===== config.mk =====
export PLATFORM = asap7
export DESIGN_NAME = uart_tx_drain
export DESIGN_NICKNAME = d
export VERILOG_FILES = /design/src/rtl/uart_pkg.sv /design/src/rtl/uart_baud_counter.sv /design/src/rtl/uart_tx_drain.sv
export SDC_FILE = /design/constraint.sdc
export NUM_CORES = 1
export LEC_CHECK = 0
export BUFFER_PORTS_ARGS = -buffer_cell BUFx4_ASAP7_75t_R
export CORE_MARGIN = 2.5
export CORE_UTILIZATION = 45
export CORNER = BC
export CTS_BUF_LIST = BUFx4_ASAP7_75t_R BUFx8_ASAP7_75t_R BUFx16f_ASAP7_75t_R
export DETAILED_ROUTE_END_ITERATION = 6
export GPL_ROUTABILITY_DRIVEN = 0
export PLACE_DENSITY = 0.77
export RECOVER_POWER = 25
export REMOVE_ABC_BUFFERS = 1
export SYNTH_ARGS = -nofsm -noshare
export SYNTH_HDL_FRONTEND = slang
export SYNTH_SLANG_ARGS = --single-unit

===== constraint.sdc =====
# times in ps, capacitances in fF
create_clock -name clock -period 260 [get_ports clock]
set_input_delay 52 -clock clock [delete_from_list [all_inputs] [get_ports clock]]
set_output_delay 52 -clock clock [all_outputs]
set_load 5 [all_outputs]

===== src/rtl/uart_pkg.sv =====
// Shared types and constants for the UART transmit path.
package uart_pkg;

   localparam int UART_DATA_BITS = 8;

   typedef enum logic [2:0] {IDLE, FETCH, START, DATA, STOP} uart_tx_state_t;

endpackage


===== src/rtl/uart_baud_counter.sv =====
// Bit-period timer: counts 0..CLKS_PER_BIT-1 and wraps, pulsing bit_done on the last count.
module uart_baud_counter #(
   parameter int CLKS_PER_BIT = 868
) (
   input  logic clock,
   input  logic reset,
   input  logic clear,
   output logic bit_done
);

   localparam int CW = (CLKS_PER_BIT > 2) ? $clog2(CLKS_PER_BIT) : 1;
   localparam logic [CW-1:0] LAST = CW'(CLKS_PER_BIT - 1);

   logic [CW-1:0] count;

   always_ff @(posedge clock) begin
      if (reset || clear) begin
         count <= '0;
      end else if (count == LAST) begin
         count <= '0;
      end else begin
         count <= count + 1'b1;
      end
   end

   assign bit_done = (count == LAST);

endmodule


===== src/rtl/uart_tx_drain.sv =====
// 8N1/8N2 UART transmitter that pops bytes from a synchronous FIFO whenever the line is idle.
module uart_tx_drain
   import uart_pkg::*;
#(
   parameter int CLKS_PER_BIT = 868,
   parameter int STOP_BITS    = 1,
   parameter int FIFO_LATENCY = 1
) (
   input  logic       clock,
   input  logic       reset,
   input  logic       fifo_empty,
   output logic       fifo_dequeue,
   input  logic [7:0] fifo_data,
   output logic       tx,
   output logic       busy
);

   localparam logic [2:0] LAST_DATA_BIT = 3'(UART_DATA_BITS - 1);
   localparam logic [2:0] LAST_STOP_BIT = 3'(STOP_BITS - 1);

   uart_tx_state_t            state, state_next;
   logic [UART_DATA_BITS-1:0] shift_q, shift_d;
   logic [2:0]                bit_cnt_q, bit_cnt_d;
   logic                      tx_d;
   logic                      baud_clear;
   logic                      bit_done;

   uart_baud_counter #(
      .CLKS_PER_BIT (CLKS_PER_BIT)
   ) u_baud (
      .clock    (clock),
      .reset    (reset),
      .clear    (baud_clear),
      .bit_done (bit_done)
   );

   always_ff @(posedge clock) begin
      if (reset) begin
         state     <= IDLE;
         shift_q   <= '0;
         bit_cnt_q <= '0;
         tx        <= 1'b1;
      end else begin
         state     <= state_next;
         shift_q   <= shift_d;
         bit_cnt_q <= bit_cnt_d;
         tx        <= tx_d;
      end
   end

   always_comb begin
      state_next   = state;
      shift_d      = shift_q;
      bit_cnt_d    = bit_cnt_q;
      fifo_dequeue = 1'b0;
      case (state)
         IDLE: begin
            if (!fifo_empty && !reset) begin
               fifo_dequeue = 1'b1;
               // A zero-latency FIFO presents the byte alongside the pop, so skip FETCH.
               if (FIFO_LATENCY == 0) begin
                  shift_d    = fifo_data;
                  state_next = START;
               end else begin
                  state_next = FETCH;
               end
            end
         end
         FETCH: begin
            shift_d    = fifo_data;
            state_next = START;
         end
         START: begin
            if (bit_done) begin
               bit_cnt_d  = '0;
               state_next = DATA;
            end
         end
         DATA: begin
            if (bit_done) begin
               shift_d   = {1'b0, shift_q[UART_DATA_BITS-1:1]};
               bit_cnt_d = bit_cnt_q + 3'd1;
               if (bit_cnt_q == LAST_DATA_BIT) begin
                  state_next = STOP;
               end
            end
         end
         STOP: begin
            // The bit counter has wrapped to 0 leaving DATA and now counts stop bits.
            if (bit_done) begin
               if (bit_cnt_q == LAST_STOP_BIT) begin
                  state_next = IDLE;
               end else begin
                  bit_cnt_d = bit_cnt_q + 3'd1;
               end
            end
         end
         default: state_next = IDLE;
      endcase
   end

   assign baud_clear = (state_next == START) && (state != START);

   // tx is registered from the next-state view so the pin is glitch-free and aligned with state.
   always_comb begin
      case (state_next)
         START:   tx_d = 1'b0;
         DATA:    tx_d = shift_d[0];
         default: tx_d = 1'b1;
      endcase
   end

   assign busy = (state != IDLE) || fifo_dequeue;

endmodule


==> results of run 1 <==
[layout make-up]
class	count	area share, %
clock buffers	4	1.91
inverters	16	3.27
multi-input cells	102	48.3
flip-flops and latches	25	34.1
well taps	46	6.27
repair buffers	13	6.20
[logic make-up (layout without fill, tap and decap cells)]
logic type | Yosys count | count (layout) | synth area share, %
AOI/OAI and AO/OA | 32 | 32 | 19.8
xor gates and xnor gates | 2 | 2 | 1.72
buffers and inverters | 21 | 33 | 5.69
DFF | 25 | 25 | 39.0
and+or+nand+nor | 68 | 68 | 33.8
[synth_stat cells (3+ instances only)]
library cell  instances
AND2x2                6
AND3x1               12
AND4x1                3
AO21x1               10
BUFx2                 5
DFFHQNx1             25
INVx1                16
NAND2x1              16
NOR2x1                4
OA21x2                6
OAI21x1               4
OAI22x1               5
OR2x2                 7
OR3x1                 8
OR4x1                 5
[registers in the layout, summed over array words and instances, names as in the netlist]
signal,flops
u_baud.count,10
shift_q,8
bit_cnt_q,3
state,3
tx,1
[placed cells by master, fill, tap and decap left out, types with 6 or more instances in the layout]
| master | instances |
|---|---|
| INVx1 | 16 |
| BUFx4 | 17 |
| OR2x2 | 7 |
| OR3x1 | 9 |
| AND3x1 | 12 |
| NAND2x1 | 16 |
| DFFHQNx1 | 25 |
| OA21x2 | 6 |
| AO21x1 | 10 |
| AND2x2 | 6 |
[worst max-delay path: stages (launching register included)]
cell and delay (ps):
DFFHQNx1 78, NAND2x1 23, OR3x1 24, BUFx4 22
[power groups by stage]
stage / Clock, mW / Combinational, mW / Sequential [mW]
3_3_place_gp: 0 / 0.0438 / 0.167
6_report: 0.0801 / 0.0441 / 0.161
4_1_cts: 0.0810 / 0.0443 / 0.161
3_5_place_dp: 0 / 0.0442 / 0.167
2_1_floorplan: 0 / 0.0319 / 0.166
5_1_grt: 0.0854 / 0.0460 / 0.162
[per-layer routing]
metal,track usage [%],routed length (um),vias to the layer above
M1,-,-,539
M2,6.68,139,687
M3,5.71,154,55
M4,1.20,17,12
M5,1.01,14,0
M6,0,0,0
M7,0,0,-
[worst max path at each step]
stage / to / slack (ps) / depth (start not counted)
2_1_floorplan: u_baud.count[9] / 65 / 5
3_3_place_gp: u_baud.count[9] / 62 / 5
3_5_place_dp: u_baud.count[9] / 59 / 5
4_1_cts: busy / 20 / 3
5_1_grt: busy / 12 / 3
6_report: busy / 17 / 3
==> results.yml, run 1 <==
setup_path:
  path_class: "reg2out"
  reg2reg_from: "u_baud.count[0]"
  ff2ff_path_depth: 5
  r2r_end: "shift_q[4]"
  critPathArrivalTime_ps: 191
  worstPathMaxFanout: 14
  rrSetupSlack_ps: 56
  startpoint_type: "flip-flop"
  startpoint: "state[1]"
  end_kind: "output port"
  crit_required_ps: 208
power:
  vdd_drop_max_uv: 3870
  seq_power_share_pct: 56.5
  pwr-share-comb_pct: 15.4
  p_leak_nw: 12.6
  p_per_area_mw_per_mm2: 13300
  p_switching_uw: 73.6
  power.internal_uw: 212
  switching_share_pct: 25.8
  pwr-share-clk_pct: 28.0
  power.total_uw: 286
layout:
  nFillCells: 205
  fin_cells: 206
  postLayoutCoreUtil_pct: 54.1
  final_cell_area_um2: 21.4
  multi_input_area_um2: 10.3
  diodes: 0
  syn2layout_area_growth_pct: 14.4
  seqCellArea_um2: 7.29
  nNetsFinal: 172
  drive_gt1_share_pct: 25.6
floorplan:
  die_y_um: 11.4
  boundaryPins: 14
  core_um2: 39.6
  die_w_um: 11.4
  std_cell_rows: 23
  start_util_pct: 47.2
  dieArea_um2: 131
synth:
  synth_cell_types: 27
  synth_top_area_share_pct: 39.0
  syn_area_um2: 18.7
  ys_warn_count: 1
  seq_area_frac_synth_pct: 39.0
  synthTopCellsByArea: "DFFHQNx1 39%, NAND2x1 7.5%, AND3x1 5.6%"
  synth_ff_type: "DFFHQNx1"
  syn_avg_cell_area_um2: 0.126
  yosysTopAreaCell: "DFFHQNx1"
  async_flop_share_pct: 0
  ys_ff_latch: 25
  synthCells: 148
routing:
  drc: 0
  first_iter_violations: 45
  wire_per_inst_um: 1.58
  num_vias: 1293
  dr.pass1.iters: 2
  vias_per_cell: 6.28
  wl_um: 325
  ant_nets: 0
clocking:
  clock_latency_ps: 40
  root_buffer: "BUFx4"
  cts_max_level: 1
  post-cts-setup-buffers: 0
  cts_tree: "built"
  numCtsBuffers: 3
  clock_sinks: 25
  cts_resized: 0
  clk_pin_slew_ps: 19
  cts_buffer_depth: 2
  hold_buffers: 0
timing:
  setup_violations: 0
  period_share_pct: 93.5
  slew_violations: 0
  grt_setup_unrepaired: "no"
  setup_tns_ps: 0
  holdWs_ps: 26.0
  worst_pin_slew_ps: 96.7
  fin_ws_ps: 16.9
  fin_skew_ps: 2.28
  fmax_ghz: 4.11
  fin_crit_ps: 243
  max-slew-margin-rel_pct: 69.8
  finalHoldViolCount: 0
global_routing:
  grt_overflow: 0
  first_global_vias: 1212
  grt_usage_pct: 3.01
  grt_first_pass_wirelength_um: 536
  grt_max_degree: 15
worst_hold_path:
  min_to: "state[2]"
  worstHoldStart: "reset"
  hold_depth: 2
  hold_class: "in2reg"
placed_design:
  io_buffers: 13
  place_inst: 202
  dpl_worst_slack_ps: 59.3
  detailed_place.area_um2: 21.0
  dp_hpwl_um: 255
run_status:
  outcome: "finished, final reports clean"
run:
  cap_viol_max_count: 0
No activity file was read; power rests on OpenSTA's default activity.
==> run 2, diff against run 1 <==
- CORE_UTILIZATION: 45 -> 50
- PLACE_DENSITY: 0.77 -> 0.83
==> results.yml, run 2 (synthesis results as in run 1) <==
clocking:
  clock_latency_ps: 40
  hold_buffers: 0
  cts_resized: 0
  clk_pin_slew_ps: 19
  cts_buffer_depth: 2
  root_buffer: "BUFx4"
  numCtsBuffers: 3
  cts_max_level: 1
  clock_sinks: 25
  post-cts-setup-buffers: 0
  cts_tree: "built"
floorplan:
  die_w_um: 11.1
  std_cell_rows: 21
  core_um2: 34.3
  dieArea_um2: 124
  die_y_um: 11.1
  boundaryPins: 14
  start_util_pct: 54.5
layout:
  fin_cells: 202
  final_cell_mix: "25 x DFFHQNx1, 17 x BUFx4, 16 x INVx1, 16 x NAND2x1, 12 x AND3x1"
  postLayoutCoreUtil_pct: 62.0
  largest_register_ff_count: 10
  largest_register: "u_baud.count"
  drive_gt1_share_pct: 25.6
  seqCellArea_um2: 7.29
  mostFrequentLayoutCell: "DFFHQNx1"
  top_regs: "u_baud.count: 10 flops, shift_q: 8 flops"
  syn2layout_area_growth_pct: 13.8
  diodes: 0
  final_cell_area_um2: 21.3
  nFillCells: 193
  multi_input_area_um2: 10.3
  nNetsFinal: 172
power:
  vdd_drop_max_uv: 4160
  p_leak_nw: 12.6
  p_per_area_mw_per_mm2: 13400
setup_path:
  startpoint_type: "flip-flop"
  r2r_end: "shift_q[5]"
  cp_slowest_cell: "DFFHQNx1"
  path_buf_inv: 1
  end_kind: "output port"
  cp_top_family: "flip-flops"
  rrSetupSlack_ps: 58
  worstPathMaxFanout: 14
  cp_cell_sequence: "NAND2x1, OR3x1, BUFx4"
  slowest_delay_ps: 77
  crit_required_ps: 208
  reg2reg_from: "u_baud.count[0]"
  critPathArrivalTime_ps: 188
  ff2ff_path_depth: 5
  startpoint: "state[1]"
  path_class: "reg2out"
placed_design:
  place_inst: 198
  io_buffers: 13
  detailed_place.area_um2: 20.9
  dpl_worst_slack_ps: 59.0
  dp_hpwl_um: 255
run:
  cap_viol_max_count: 0
global_routing:
  first_global_vias: 1176
  grt_usage_pct: 3.20
  grt_max_degree: 15
  grt_overflow: 0
  grt_first_pass_wirelength_um: 526
routing:
  ant_nets: 0
  num_vias: 1269
  dr.pass1.iters: 3
  first_iter_violations: 24
  wire_per_inst_um: 1.59
  vias_per_cell: 6.28
  drc: 0
  wl_um: 321
timing:
  period_share_pct: 92.3
  fin_ws_ps: 20.1
  fin_skew_ps: 1.69
  max-slew-margin-rel_pct: 70.9
  slew_violations: 0
  worst_pin_slew_ps: 93.3
  fin_crit_ps: 240
  setup_tns_ps: 0
  finalHoldViolCount: 0
  fmax_ghz: 4.17
  setup_violations: 0
  grt_setup_unrepaired: "no"
worst_hold_path:
  min_to: "state[2]"
  worstHoldStart: "reset"
  hold_depth: 2
  hold_class: "in2reg"
run_status:
  outcome: "finished, final reports clean"
[run 2: worst max-delay path by stage]
stage,slack [ps],endpoint,cells after the start
finish,20,busy,3
global route,13,busy,3
CTS,21,busy,3
detailed placement,59,u_baud.count[9],5
global placement,62,u_baud.count[9],5
floorplan,65,u_baud.count[9],5
[run 2: metal layers]
| metal | global-route usage, % | part of all wire, % | routed length [um] | vias up |
|---|---|---|---|---|
| M4 | 0.909 | 5.9 | 19 | 13 |
| M7 | 0 | 0 | 0 | - |
| M3 | 6.33 | 48 | 155 | 49 |
| M1 | - | - | - | 539 |
| M5 | 1.16 | 4.0 | 13 | 0 |
| M6 | 0 | 0 | 0 | 0 |
| M2 | 7.11 | 41 | 132 | 668 |
[run 2: metrics by stage]
step / hold WS, ps / total power, mW
final: 26.0 / 0.285
after global routing: 25.3 / 0.293
after CTS: 25.7 / 0.287
after detailed placement: 35.1 / 0.211
after global placement: 34.6 / 0.210
after floorplan: 33.6 / 0.198
[run 2: where the power goes]
group          total (mW)  internal, mW  switching, mW  leakage, nW
clock              0.0799        0.0370         0.0429        0.304
sequential          0.161         0.153        0.00833         4.07
combinational      0.0439        0.0221         0.0218         8.22
[run 2: layout make-up]
type | count | share of cell area, %
Clock buffer | 4 | 1.92
Timing Repair Buffer | 13 | 6.24
Inverter | 16 | 3.29
Tap cell | 42 | 5.76
Multi-Input combinational cell | 102 | 48.5
Sequential cell | 25 | 34.3
